$ cat src/rtl/mem_arbiter_if.sv
// Signal bundle between the core's instruction/data ports, the arbiter and the shared memory port.
// The arbiter connects through the slave modport; the environment driving it uses master.
interface mem_arbiter_if #(
  parameter int ADDR_W = 32,
  parameter int DATA_W = 32
);
  logic              i_start;
  logic              i_ready;
  logic [ADDR_W-1:0] i_addr;
  logic [DATA_W-1:0] i_data;
  logic              i_valid;

  logic              d_cmd_start;
  logic              d_cmd_write;
  logic              d_cmd_ready;
  logic [ADDR_W-1:0] d_addr;
  logic [DATA_W-1:0] d_wdata;
  logic [DATA_W-1:0] d_wmask;
  logic [DATA_W-1:0] d_rdata;
  logic              d_rdata_valid;

  logic              mem_start;
  logic              mem_write;
  logic              mem_ready;
  logic [ADDR_W-1:0] mem_addr;
  logic [DATA_W-1:0] mem_wdata;
  logic [DATA_W-1:0] mem_wmask;
  logic [DATA_W-1:0] mem_rdata;
  logic              mem_rdata_valid;

  modport slave (
    input  i_start, i_addr,
    output i_ready, i_data, i_valid,
    input  d_cmd_start, d_cmd_write, d_addr, d_wdata, d_wmask,
    output d_cmd_ready, d_rdata, d_rdata_valid,
    output mem_start, mem_write, mem_addr, mem_wdata, mem_wmask,
    input  mem_ready, mem_rdata, mem_rdata_valid
  );

  modport master (
    output i_start, i_addr,
    input  i_ready, i_data, i_valid,
    output d_cmd_start, d_cmd_write, d_addr, d_wdata, d_wmask,
    input  d_cmd_ready, d_rdata, d_rdata_valid,
    input  mem_start, mem_write, mem_addr, mem_wdata, mem_wmask,
    output mem_ready, mem_rdata, mem_rdata_valid
  );
endinterface

$ cat src/rtl/mem_arbiter.sv
// Round-robin arbiter sharing one memory command port between the instruction and data ports.
// Each port owns a one-entry request buffer; one memory command is outstanding at a time.
module mem_arbiter #(
  parameter int ADDR_W = 32,
  parameter int DATA_W = 32
) (
  input  logic             clk,
  input  logic             rst,
  mem_arbiter_if.slave     bus
);
  typedef enum logic [1:0] {S_IDLE, S_REQ, S_WAIT} state_t;
  localparam logic GNT_INST = 1'b0;
  localparam logic GNT_DATA = 1'b1;

  state_t            state, state_nxt;
  logic              i_buf_vld;
  logic [ADDR_W-1:0] i_buf_addr;
  logic              d_buf_vld, d_buf_write;
  logic [ADDR_W-1:0] d_buf_addr;
  logic [DATA_W-1:0] d_buf_wdata, d_buf_wmask;
  logic              owner, last_grant;
  logic              grant_vld, grant_sel, cmd_done, rsp_done, release_buf;
  logic              mem_write_r;
  logic [ADDR_W-1:0] mem_addr_r;
  logic [DATA_W-1:0] mem_wdata_r, mem_wmask_r;
  logic              i_valid_r, d_valid_r;
  logic [DATA_W-1:0] i_data_r, d_rdata_r;

  assign bus.i_ready       = !i_buf_vld;
  assign bus.d_cmd_ready   = !d_buf_vld;
  assign bus.mem_start     = (state == S_REQ);
  assign bus.mem_write     = mem_write_r;
  assign bus.mem_addr      = mem_addr_r;
  assign bus.mem_wdata     = mem_wdata_r;
  assign bus.mem_wmask     = mem_wmask_r;
  assign bus.i_valid       = i_valid_r;
  assign bus.i_data        = i_data_r;
  assign bus.d_rdata_valid = d_valid_r;
  assign bus.d_rdata       = d_rdata_r;
  assign release_buf       = cmd_done || rsp_done;

  always_ff @(posedge clk or posedge rst) begin
    if (rst) state <= S_IDLE;
    else     state <= state_nxt;
  end

  always_comb begin
    state_nxt = state;
    grant_vld = 1'b0;
    grant_sel = GNT_INST;
    cmd_done  = 1'b0;
    rsp_done  = 1'b0;
    case (state)
      S_IDLE: begin
        if (i_buf_vld || d_buf_vld) begin
          grant_vld = 1'b1;
          // On a tie the port that lost last time wins
          grant_sel = (d_buf_vld && (!i_buf_vld || last_grant == GNT_INST)) ? GNT_DATA : GNT_INST;
          state_nxt = S_REQ;
        end
      end
      S_REQ: begin
        if (bus.mem_ready) begin
          if (mem_write_r) begin
            cmd_done  = 1'b1;
            state_nxt = S_IDLE;
          end else begin
            state_nxt = S_WAIT;
          end
        end
      end
      S_WAIT: begin
        if (bus.mem_rdata_valid) begin
          rsp_done  = 1'b1;
          state_nxt = S_IDLE;
        end
      end
      default: state_nxt = S_IDLE;
    endcase
  end

  always_ff @(posedge clk or posedge rst) begin
    if (rst) begin
      i_buf_vld <= 1'b0;
      d_buf_vld <= 1'b0;
    end else begin
      if (bus.i_start && !i_buf_vld)                     i_buf_vld <= 1'b1;
      else if (release_buf && owner == GNT_INST)         i_buf_vld <= 1'b0;
      if (bus.d_cmd_start && !d_buf_vld)                 d_buf_vld <= 1'b1;
      else if (release_buf && owner == GNT_DATA)         d_buf_vld <= 1'b0;
    end
  end

  // Buffer payload is only meaningful while its valid bit is set
  always_ff @(posedge clk) begin
    if (bus.i_start && !i_buf_vld) i_buf_addr <= bus.i_addr;
    if (bus.d_cmd_start && !d_buf_vld) begin
      d_buf_addr  <= bus.d_addr;
      d_buf_write <= bus.d_cmd_write;
      d_buf_wdata <= bus.d_wdata;
      d_buf_wmask <= bus.d_wmask;
    end
  end

  always_ff @(posedge clk or posedge rst) begin
    if (rst) begin
      owner       <= GNT_INST;
      last_grant  <= GNT_INST;
      mem_write_r <= 1'b0;
      mem_addr_r  <= '0;
      mem_wdata_r <= '0;
      mem_wmask_r <= '0;
    end else if (grant_vld) begin
      owner      <= grant_sel;
      last_grant <= grant_sel;
      if (grant_sel == GNT_DATA) begin
        mem_write_r <= d_buf_write;
        mem_addr_r  <= d_buf_addr;
        mem_wdata_r <= d_buf_wdata;
        mem_wmask_r <= d_buf_wmask;
      end else begin
        mem_write_r <= 1'b0;
        mem_addr_r  <= i_buf_addr;
        mem_wdata_r <= '0;
        mem_wmask_r <= '0;
      end
    end
  end

  always_ff @(posedge clk or posedge rst) begin
    if (rst) begin
      i_valid_r <= 1'b0;
      d_valid_r <= 1'b0;
      i_data_r  <= '0;
      d_rdata_r <= '0;
    end else begin
      i_valid_r <= rsp_done && (owner == GNT_INST);
      d_valid_r <= rsp_done && (owner == GNT_DATA);
      if (rsp_done && owner == GNT_INST) i_data_r  <= bus.mem_rdata;
      if (rsp_done && owner == GNT_DATA) d_rdata_r <= bus.mem_rdata;
    end
  end
endmodule

$ cat src/flat_wrapper.sv
// flat-port wrapper written by rule: the top's interface ports become plain ports
module mem_arbiter_flat 
#(
  parameter int ADDR_W = 32,
  parameter int DATA_W = 32
)
  (clk, rst, bus_i_start, bus_i_addr, bus_i_ready, bus_i_data, bus_i_valid, bus_d_cmd_start, bus_d_cmd_write, bus_d_addr, bus_d_wdata, bus_d_wmask, bus_d_cmd_ready, bus_d_rdata, bus_d_rdata_valid, bus_mem_start, bus_mem_write, bus_mem_addr, bus_mem_wdata, bus_mem_wmask, bus_mem_ready, bus_mem_rdata, bus_mem_rdata_valid);
  mem_arbiter_if #(.ADDR_W(ADDR_W), .DATA_W(DATA_W)) bus_i ();
  input  logic clk;
  input  logic rst;
  input wire logic [$bits(bus_i.i_start)-1:0] bus_i_start;
  input wire logic [$bits(bus_i.i_addr)-1:0] bus_i_addr;
  output wire logic [$bits(bus_i.i_ready)-1:0] bus_i_ready;
  output wire logic [$bits(bus_i.i_data)-1:0] bus_i_data;
  output wire logic [$bits(bus_i.i_valid)-1:0] bus_i_valid;
  input wire logic [$bits(bus_i.d_cmd_start)-1:0] bus_d_cmd_start;
  input wire logic [$bits(bus_i.d_cmd_write)-1:0] bus_d_cmd_write;
  input wire logic [$bits(bus_i.d_addr)-1:0] bus_d_addr;
  input wire logic [$bits(bus_i.d_wdata)-1:0] bus_d_wdata;
  input wire logic [$bits(bus_i.d_wmask)-1:0] bus_d_wmask;
  output wire logic [$bits(bus_i.d_cmd_ready)-1:0] bus_d_cmd_ready;
  output wire logic [$bits(bus_i.d_rdata)-1:0] bus_d_rdata;
  output wire logic [$bits(bus_i.d_rdata_valid)-1:0] bus_d_rdata_valid;
  output wire logic [$bits(bus_i.mem_start)-1:0] bus_mem_start;
  output wire logic [$bits(bus_i.mem_write)-1:0] bus_mem_write;
  output wire logic [$bits(bus_i.mem_addr)-1:0] bus_mem_addr;
  output wire logic [$bits(bus_i.mem_wdata)-1:0] bus_mem_wdata;
  output wire logic [$bits(bus_i.mem_wmask)-1:0] bus_mem_wmask;
  input wire logic [$bits(bus_i.mem_ready)-1:0] bus_mem_ready;
  input wire logic [$bits(bus_i.mem_rdata)-1:0] bus_mem_rdata;
  input wire logic [$bits(bus_i.mem_rdata_valid)-1:0] bus_mem_rdata_valid;
  assign bus_i.i_start = bus_i_start;
  assign bus_i.i_addr = bus_i_addr;
  assign bus_i_ready = bus_i.i_ready;
  assign bus_i_data = bus_i.i_data;
  assign bus_i_valid = bus_i.i_valid;
  assign bus_i.d_cmd_start = bus_d_cmd_start;
  assign bus_i.d_cmd_write = bus_d_cmd_write;
  assign bus_i.d_addr = bus_d_addr;
  assign bus_i.d_wdata = bus_d_wdata;
  assign bus_i.d_wmask = bus_d_wmask;
  assign bus_d_cmd_ready = bus_i.d_cmd_ready;
  assign bus_d_rdata = bus_i.d_rdata;
  assign bus_d_rdata_valid = bus_i.d_rdata_valid;
  assign bus_mem_start = bus_i.mem_start;
  assign bus_mem_write = bus_i.mem_write;
  assign bus_mem_addr = bus_i.mem_addr;
  assign bus_mem_wdata = bus_i.mem_wdata;
  assign bus_mem_wmask = bus_i.mem_wmask;
  assign bus_i.mem_ready = bus_mem_ready;
  assign bus_i.mem_rdata = bus_mem_rdata;
  assign bus_i.mem_rdata_valid = bus_mem_rdata_valid;
  mem_arbiter #(.ADDR_W(ADDR_W), .DATA_W(DATA_W)) u_core (.clk(clk), .rst(rst), .bus(bus_i));
endmodule
$ cat config.mk
export PLATFORM = asap7
export DESIGN_NAME = mem_arbiter_flat
export DESIGN_NICKNAME = d
export VERILOG_FILES = /design/src/rtl/mem_arbiter_if.sv /design/src/rtl/mem_arbiter.sv /design/src/flat_wrapper.sv
export SDC_FILE = /design/constraint.sdc
export NUM_CORES = 1
export LEC_CHECK = 0
export BUFFER_PORTS_ARGS = -buffer_cell BUFx2_ASAP7_75t_R
export CORE_ASPECT_RATIO = 2
export CORE_MARGIN = 1.5
export CORE_UTILIZATION = 40
export CORNER = TC
export DETAILED_ROUTE_END_ITERATION = 10
export PLACE_DENSITY = 0.72
export RECOVER_POWER = 25
export SLEW_MARGIN = 20
export SYNTH_ARGS = -nofsm -noshare
export SYNTH_HDL_FRONTEND = slang
export SYNTH_SLANG_ARGS = --single-unit
$ cat constraint.sdc
# times in ps, capacitances in fF
create_clock -name clk -period 740 [get_ports clk]
set_clock_uncertainty 10 [all_clocks]
set_input_delay 111 -clock clk [delete_from_list [all_inputs] [get_ports clk]]
set_output_delay 111 -clock clk [all_outputs]
set_load 1 [all_outputs]
==> results.tsv, run 1 <==
metric	value	unit
clk slew on worst S/H paths	25	ps
Routability Congestion	0.553	
Setup crit end kind	async pin	
synth top area cells	DFFASRHQNx1 (37%), DFFHQNx1 (22%), AO21x1 (6.9%), NOR2x1 (6.6%), OAI22x1 (5.5%)	
Crit path max-delay family	buffers and inverters	
Hold Path Class	input port to flop	
Yosys top cell by area	DFFASRHQNx1	
Max stage delay on crit path	257	ps
Max Clk Rate	2070	MHz
slowest library cell on the worst path	INVx1	
clock buffer count from CTS	15	
CP Cell Sequence	BUFx2 > INVx1 > BUFx10	
fin. max-slew vios	73	
required time of the critical path	838	ps
setup TNS	0	ps
GR Util M4	4.02	%
vias in the first global route	10300	
largest net degree at the start of global routing	98	
Cells after Synth	1078	
nets@finish	1705	
outcome	complete, but fails checks	
Buf+Inv Stages, Crit Path	3	
Fin. Hold Viols	0	
DIE AREA	572	um^2
minimum clock period	483	ps
multi-input logic area	55.8	um^2
Chip Height	32.3	um
die width	17.7	um
logic depth of the worst setup path including buffers	3	
postcts setup bufs	0	
M4 WL post-DR	515	um
area growth from synthesis to layout	22.4	%
worst-path fanout max	97	
Final Cycle Share	65.3	%
Slew @ Worst Pin	640	ps
GR Util M2	18.7	%
Clk network pwr share	15.3	%
Hold Buf Count CTS	0	
combinational share of power	38.8	%
1st-iter DRT viols	172	
FF+latch count, synth	297	
Leak Pwr	145	nW
IO buf count	332	
unique cell type count in the Yosys netlist	27	
RSZ-0062 raised after global routing	false	
# clock sinks	297	
Worst VDD drop	4.28	mV
GRT Total Usage	8.09	%
Power Dens Cells	10300	nW/um^2
Congestion Overflow GR	0	
Data arrival, critical path	581	ps
Seq/Total Area, Yosys	58.8	%
M3 wire length	1750	um
antenna-violating nets left	0	
max-cap viol count	1	
drt pass-1 iters	4	
fin area	211	um^2
Max clock buf depth	3	
Storage cell area	101	um^2
post-DP HPWL	2890	um
sw frac	34.7	%
Root Buffer	BUFx8	
vias	11200	
top cell type's share of synthesized area	37.0	%
placed cell area	204	um^2
num rows	108	
filler cell count	2096	
share of layout cells above drive strength 1	32.9	%
Flop pwr share	45.9	%
Starting Density	40.4	%
H-tree levels	1	
internal power	1.41	mW
Post-CTS Resized	0	
WL/cell	2.23	um
Top Ports	333	
Netlist Area Pre-Place	172	um^2
kind of start point of the critical path	input port	
core area	427	um^2
DRT Wirelength	3940	um
DRC	0	
Worst R2R Path Depth	5	
Worst slew margin	-100	%
syn avg cell area	0.160	um^2
M3 Use GR	15.0	%
M2 WL	1510	um
# diodes	0	
first-pass GRT wire length	6040	um
final setup vio count	0	
Net Sw Power	751	uW
Setup CP Type	input port to async pin	
Hold Path Depth	2	
failing checks	max-capacitance violations, max-slew violations	
Clock Latency Late Sink	86	ps
gr busiest metal	M2	
CTS tree	done	
synth warn	1	
vias per cell	6.35	
registers in the layout, summed over array words and instances, names as in the netlist, 2 cells and up:
register	cells
u_core.d_buf_wdata	32
u_core.d_buf_wmask	32
u_core.bus.mem_addr	32
u_core.bus.mem_wmask	32
u_core.i_buf_addr	32
u_core.bus.mem_wdata	32
u_core.state	2
u_core.d_buf_addr	32
u_core.bus.i_data	32
u_core.bus.d_rdata	32
cells in the mapped netlist:
library cell,n
BUFx6f,24
AOI21x1,1
BUFx12f,1
OR4x1,1
INVx2,1
AO21x1,136
AND2x4,1
OR3x1,2
AND3x1,34
NAND2x1,1
TIEHIx1,1
BUFx4f,5
AOI221x1,32
OR2x2,64
DFFASRHQNx1,168
NOR3x1,1
INVx4,2
NOR2x1,130
NAND2x2,1
OAI22x1,65
OA21x2,65
DFFHQNx1,129
INVx1,170
BUFx2,27
AND2x2,2
BUFx3,12
OR4x2,2
layer usage:
metal / part of all wire (%) / vias to the layer above
M1: - / 4221
M2: 38 / 6103
M3: 44 / 753
M4: 13 / 118
M5: 4.1 / 0
M6: 0 / 0
M7: 0 / -
logic make-up after synthesis:
family	after synthesis	share of synthesized area (%)
flops	297	58.8
simple gates	239	12.3
compound gates	299	20.1
other cells	1	0.0254
buf+inv	242	8.73
worst paths after layout:
check	start	endpoint	slack, ps
max in group clk	u_core.d_buf_vld$_DFFE_PP0P_	u_core.d_buf_addr[9]$_DFFE_PP_	328
min in group asynchronous	rst	u_core.bus.i_data[12]$_DFFE_PP0P_	183
worst max-delay path	rst	u_core.bus.mem_addr[20]$_DFFE_PP0P_	257
worst max register to register	u_core.d_buf_vld$_DFFE_PP0P_	u_core.d_buf_addr[9]$_DFFE_PP_	328
worst min register to register	u_core.d_buf_wmask[29]$_DFFE_PP_	u_core.bus.mem_wmask[29]$_DFFE_PP0P_	36
worst min-delay path	bus_d_addr[19]	u_core.d_buf_addr[19]$_DFFE_PP_	29
metrics by stage:
step	hold slack (ps)	total power [mW]	utilization, %	cells	worst slack [ps]
after floorplan	42.6	1.67	-	1245	161
final	29.4	2.16	49.4	1763	257
after detailed placement	43.6	1.85	47.8	1736	347
after global routing	26.6	2.24	49.4	1763	233
after global placement	43.6	1.84	47.8	1736	350
after CTS	28.3	2.18	49.3	1762	367
area by class of cell:
cell class / count / area share [%]
multi-input combinational: 538 / 26.5
timing repair buffer: 345 / 12.3
clock inverter: 6 / 0.401
inverter: 173 / 3.64
tap: 216 / 2.99
clock buffer: 20 / 2.64
sequential: 297 / 48.1
tie: 168 / 3.49
placed cells by master (no fill, tap or decap), drive strengths merged:
cell,netlist,final
BUF,69,365
INV,173,178
DFFASRHQN,168,168
TIEHI,1,168
AO21,136,136
NOR2,130,130
DFFHQN,129,129
OAI22,65,65
OA21,65,65
OR2,64,64
AND3,34,34
AOI221,32,32
AND2,3,3
OR4,3,3
OR3,2,2
NAND2,2,2
AOI21,1,1
NOR3,1,1
CKINVDC,0,1
power by group through the flow:
stage | Clock, mW | Sequential (mW) | Combinational, mW
floorplan | 0 | 0.988 | 0.678
global placement | 0 | 1.00 | 0.833
detailed placement | 0 | 1.01 | 0.843
CTS | 0.336 | 0.993 | 0.846
global route | 0.347 | 1.01 | 0.890
finish | 0.331 | 0.992 | 0.840
Note: power is estimated with default switching activity, not from simulation.
==> run 2, diff against run 1 <==
==> constraint.sdc (replaced) <==
# times in ps, capacitances in fF
create_clock -name clk -period 480 [get_ports clk]
set_clock_uncertainty 10 [all_clocks]
set_input_delay 72 -clock clk [delete_from_list [all_inputs] [get_ports clk]]
set_output_delay 72 -clock clk [all_outputs]
set_load 1 [all_outputs]
==> run 2 against run 1 <==
  * The flow now finishes without violations
  * Cell count is 7.8% higher
  * Sequential share of layout area down 2.1 points
  * Clock power increased by 54%
  * Critical path type unchanged
  * Largest cell class unchanged
==> results.tsv, run 2 (synthesized netlist as in run 1, its figures left out) <==
metric	value	unit	change
CP Cell Sequence	BUFx2 > BUFx2 > BUFx2 > INVx1 > BUFx2 > BUFx2		
Max Clk Rate	2550	MHz	
IO buf count	332		unchanged
setup TNS	0	ps	unchanged
Final Cycle Share	81.8	%	
Post-CTS Resized	0		unchanged
clock buffer count from CTS	15		unchanged
share of layout cells above drive strength 1	38.4	%	+5.5 points
vias in the first global route	11400		+10%
DRT Wirelength	4070	um	+3.4%
first-pass GRT wire length	6300	um	+4.3%
Leak Pwr	154	nW	+6.4%
CTS tree	done		
Chip Height	32.3	um	unchanged
Slew @ Worst Pin	246	ps	-394 ps
outcome	completed		
nets@finish	1843		+8.1%
antenna-violating nets left	0		unchanged
Non-Filler Instances	1900		+7.8%
Top Ports	333		unchanged
clk slew on worst S/H paths	21	ps	-3 ps
Starting Density	40.4	%	unchanged
fin area	221	um^2	+4.6%
Setup WS post-layout	87.3	ps	-170 ps
Placed Cells	1743		+0.40%
placed cell area	205	um^2	+0.42%
GRT Total Usage	8.42	%	+0.33 points
Worst VDD drop	4.89	mV	+14%
crit-path most repeated cell	BUFx2		
Hold Path Class	input port to flop		
drt pass-1 iters	4		unchanged
required time of the critical path	572	ps	-267 ps
num rows	108		unchanged
1st-iter DRT viols	197		+15%
fin. max-slew vios	0		-100%
Crit path max-delay family	buffers and inverters		
vias per cell	6.25		-1.6%
Root Buffer	BUFx8		
area growth from synthesis to layout	28.1	%	
largest net degree at the start of global routing	79		-19%
Worst slew margin	23.0	%	+120 points
die width	17.7	um	unchanged
core area	427	um^2	unchanged
post-DP HPWL	2950	um	+2.0%
Buf+Inv Stages, Crit Path	6		+3
Max clock buf depth	3		unchanged
WHS	7.98	ps	-21.4 ps
slowest library cell on the worst path	BUFx2		
RSZ-0062 raised after global routing	false		
worst slack, placed	155	ps	-193 ps
commonest non-fill, non-tap cells in the layout	BUFx2 (467), INVx1 (170), DFFASRHQNx1 (168), TIEHIx1 (168), AO21x1 (136)		
vias	11900		+6.1%
final setup vio count	0		unchanged
# clock sinks	297		unchanged
kind of start point of the critical path	input port		
H-tree levels	1		unchanged
Setup CP Type	input port to async pin		
# diodes	0		unchanged
Fin. Hold Viols	0		unchanged
Congestion Overflow GR	0		unchanged
WL/cell	2.14	um	-4.1%
Setup crit end kind	async pin		
Data arrival, critical path	484	ps	-97 ps
Routability Congestion	0.552		about the same
DIE AREA	572	um^2	unchanged
minimum clock period	393	ps	
Clock Latency Late Sink	83	ps	-3 ps
worst-path fanout max	52		-46%
max-cap viol count	0		-1
DRC	0		unchanged
Max stage delay on crit path	133	ps	-125 ps
commonest non-fill, non-tap cell in the layout	BUFx2		
Power Dens Cells	15200	nW/um^2	+48%
[run 2: cell types whose count changed in the layout (fill, tap and decap cells not counted), sizes merged]
cell	before	now
CKINVDC	1	0
BUF	365	503
[run 2: final timing paths]
check,cells past startpoint,slack (ps),to,from
setup / recovery,6,87,u_core.bus.mem_addr[23]$_DFFE_PP0P_,rst
hold reg to reg,1,35,u_core.bus.mem_wdata[30]$_DFFE_PP0P_,u_core.d_buf_wdata[30]$_DFFE_PP_
hold / removal,4,8,u_core.i_buf_vld$_DFFE_PP0P_,bus_i_start
min in group asynchronous,4,66,u_core.bus.mem_wmask[7]$_DFFE_PP0P_,rst
max in group clk,5,147,u_core.bus.mem_addr[23]$_DFFE_PP0P_,u_core.state[1]$_DFFE_PP0P_
setup reg to reg,5,147,u_core.bus.mem_addr[23]$_DFFE_PP0P_,u_core.state[1]$_DFFE_PP0P_
[run 2: stage by stage]
step           power (mW)  util (%)
2_1_floorplan        2.57         -
3_3_place_gp         2.84      48.0
3_5_place_dp         2.86      48.0
4_1_cts              3.38      51.7
5_1_grt              3.48      51.7
6_report             3.36      51.7
[run 2: layer usage]
metal | wire [um] | vias to the layer above | track usage [%]
M1 | - | 4496 | -
M2 | 1550 | 6475 | 18.9
M3 | 1900 | 783 | 16.9
M4 | 491 | 117 | 3.50
M5 | 130 | 2 | 1.88
M6 | 0 | 0 | 0
M7 | 0 | - | 0
[run 2: worst register-to-register path, stage by stage (launching register included)]
cell and delay (ps):
DFFASRHQNx1 86, NAND2x2 22, AOI21x1 70, BUFx3 64, AND3x1 53, AOI221x1 14
[run 2: what timing repair did]
| action | CTS | global route |
|---|---|---|
| hold buffers | 130 | 1 |
| setup buffers | 0 | 0 |
| endpoints found under the hold margin | 132 | 4 |
[run 2: cell type report]
cell class	instances	area, um^2
Clock buffer	20	5.77
Clock inverter	5	0.408
Fill cell	2013	206
Inverter	173	7.67
Multi-Input combinational cell	538	55.8
Sequential cell	297	101
Tap cell	216	6.30
Tie cell	168	7.35
Timing Repair Buffer	483	35.9
[run 2: report_power, final]
| part | total, mW | leakage [nW] | switching, mW | internal, mW |
|---|---|---|---|---|
| Clock | 0.510 | 9.50 | 0.248 | 0.262 |
| Sequential | 1.53 | 58.4 | 0.241 | 1.29 |
| Combinational | 1.32 | 86.5 | 0.670 | 0.646 |
==> run 3, diff against run 2 <==
--- a/config.mk
+++ b/config.mk
@@ -11,7 +11,7 @@
 export CORE_UTILIZATION = 40
 export CORNER = TC
 export DETAILED_ROUTE_END_ITERATION = 10
-export PLACE_DENSITY = 0.72
+export PLACE_DENSITY = 0.74
 export RECOVER_POWER = 25
 export SLEW_MARGIN = 20
 export SYNTH_ARGS = -nofsm -noshare
==> constraint.sdc (replaced) <==
# times in ps, capacitances in fF
create_clock -name clk -period 330 [get_ports clk]
set_clock_uncertainty 10 [all_clocks]
set_input_delay 49.5 -clock clk [delete_from_list [all_inputs] [get_ports clk]]
set_output_delay 49.5 -clock clk [all_outputs]
set_load 1 [all_outputs]
==> run 3 against run 2 <==
  * The flow now finishes with violations (max-slew violations)
  * Register-to-register slack got worse by 110 ps
  * Global-route usage rose by 0.41 points
  * Die area is the same
  * Non-clock buffer count grew 165
  * Critical path depth is 1 lower
  * Total power rose by 46%
  * Worst hold slack got worse by 4.0 ps
  * Cell count up 8.7%
  * Sequential power increased by 46%
  * Critical path type is now flop to flop
  * Critical endpoint is now u_core.bus.mem_addr[25]$_DFFE_PP0P_
==> results.tsv, run 3 (synthesized netlist as in run 1, its figures left out) <==
metric	value	unit	change
outcome	complete, but fails checks		
failing checks	max-slew violations		
worst-path fanout max	55		+5.8%
Worst R2R Path Depth	5		unchanged
Slew @ Worst Pin	343	ps	+97.0 ps
Hold Path Class	input port to flop		
vias per cell	6.19		-0.99%
Chip Height	32.3	um	unchanged
Routability Congestion	0.538		-2.6%
commonest non-fill, non-tap cell in the layout	BUFx2		
top layer in use	M5		
required time of the critical path	380	ps	-191 ps
fin. max-slew vios	38		+38
minimum clock period	296	ps	
clk slew on worst S/H paths	19	ps	-2 ps
postcts setup bufs	0		unchanged
Max clock buf depth	3		unchanged
clock buffer count from CTS	15		unchanged
die width	17.7	um	unchanged
filler cell count	1919		-4.7%
# clock sinks	297		unchanged
setup TNS	0	ps	unchanged
Data arrival, critical path	346	ps	-138 ps
post-DP HPWL	3000	um	+1.7%
sw frac	35.0	%	+0.39 points
Max Clk Rate	3380	MHz	
worst slack, placed	49.3	ps	-105 ps
Post-CTS Resized	0		unchanged
Worst slew margin	-7.26	%	-30 points
M3 wire length	2120	um	+11%
max-cap viol count	0		unchanged
H-tree levels	1		unchanged
antenna-violating nets left	0		unchanged
drt pass-1 iters	4		unchanged
first-pass GRT wire length	6680	um	+5.9%
share of layout cells above drive strength 1	43.9	%	+5.5 points
Setup WS post-layout	34.2	ps	-53.1 ps
Starting Density	40.4	%	unchanged
Setup CP Type	flop to flop		
DRT Wirelength	4310	um	+5.8%
Power Dens Cells	21100	nW/um^2	+38%
Clock Latency Late Sink	83	ps	about the same
commonest non-fill, non-tap cells in the layout	BUFx2 (632), INVx1 (170), DFFASRHQNx1 (168), TIEHIx1 (168), AO21x1 (136)		
Util after Layout	54.5	%	+2.9 points
area growth from synthesis to layout	35.2	%	
Flop pwr share	45.4	%	-0.2 points
vias	12800		+7.6%
DIE AREA	572	um^2	unchanged
1st-iter DRT viols	245		+24%
Total Power	4.90	mW	+46%
GRT Total Usage	8.83	%	+0.41 points
nets@finish	2008		+9.0%
placed cell area	206	um^2	+0.55%
M2 WL	1530	um	-1.1%
internal power	3.19	mW	+45%
# diodes	0		unchanged
kind of start point of the critical path	flop		
Leak Pwr	166	nW	+7.6%
IO buf count	332		unchanged
Clk network pwr share	14.0	%	-1.2 points
multi-input logic area	55.8	um^2	unchanged
combinational share of power	40.6	%	+1.4 points
DRC	0		unchanged
Top Ports	333		unchanged
vias in the first global route	12300		+8.1%
final setup vio count	0		unchanged
largest net degree at the start of global routing	65		-18%
core area	427	um^2	unchanged
Net Sw Power	1.71	mW	+48%
Hold Buf Count CTS	294		+130%
fin area	233	um^2	+5.5%
WL/cell	2.09	um	-2.7%
Worst VDD drop	8.66	mV	+77%
Root Buffer	BUFx8		
Final Cycle Share	89.6	%	
Storage cell area	101	um^2	unchanged
M4 WL post-DR	502	um	+2.2%
CTS tree	done		
RSZ-0062 raised after global routing	false		
Congestion Overflow GR	0		unchanged
Hold Path Depth	4		unchanged
num rows	108		unchanged
Setup crit end kind	flop		
Fin. Hold Viols	0		unchanged
[run 3: cell types whose count changed in the layout (fill, tap and decap cells not counted)]
cell,before,now
INVx4,2,5
BUFx4f,1,0
BUFx3,9,5
BUFx24,2,1
BUFx6f,6,7
INVx3,4,2
BUFx10,3,5
BUFx2,467,632
BUFx5,0,1
CKINVDCx5p33,0,1
[run 3: worst paths after layout]
kind | from | slack, ps | to
worst max register to register | u_core.state[1]$_DFFE_PP0P_ | 34 | u_core.bus.mem_addr[25]$_DFFE_PP0P_
min in group asynchronous | rst | 79 | u_core.bus.i_data[13]$_DFFE_PP0P_
max in group asynchronous | rst | 47 | u_core.bus.mem_wdata[1]$_DFFE_PP0P_
worst min register to register | u_core.d_buf_wdata[24]$_DFFE_PP_ | 37 | u_core.bus.mem_wdata[24]$_DFFE_PP0P_
worst max-delay path | u_core.state[1]$_DFFE_PP0P_ | 34 | u_core.bus.mem_addr[25]$_DFFE_PP0P_
worst min-delay path | bus_mem_ready | 4 | u_core.state[0]$_DFFE_PP0P_
[run 3: stage by stage]
stage	hold slack, ps	std cells
2_1_floorplan	42.6	1245
3_3_place_gp	43.5	1746
3_5_place_dp	43.6	1746
4_1_cts	0.616	2065
5_1_grt	0.606	2065
6_report	3.99	2065
[run 3: final cells by class]
type	count	area share, %
clock buffer	18	2.10
timing repair buffer	648	20.9
sequential	297	43.5
tap	216	2.71
multi-input combinational	538	24.0
clock inverter	7	0.363
tie	168	3.16
inverter	173	3.29
[run 3: layer usage]
metal	vias up	track usage, %
M2	6933	19.0
M5	0	2.21
M3	905	18.5
M1	4826	-
M6	0	0
M7	-	0
M4	112	3.29
[run 3: worst max-delay path, stage by stage, from the launching register on]
cell         delay [ps]
DFFASRHQNx1          86
NAND2x2              33
AOI21x1              24
BUFx24               41
AND3x1               35
AOI221x1             14
[run 3: power by group through the flow]
stage | sequential, mW | clock (mW) | combinational, mW
after floorplan | 2.21 | 0 | 1.52
after global placement | 2.25 | 0 | 1.90
after detailed placement | 2.25 | 0 | 1.93
after CTS | 2.23 | 0.695 | 1.99
after global routing | 2.25 | 0.723 | 2.10
final | 2.23 | 0.684 | 1.99
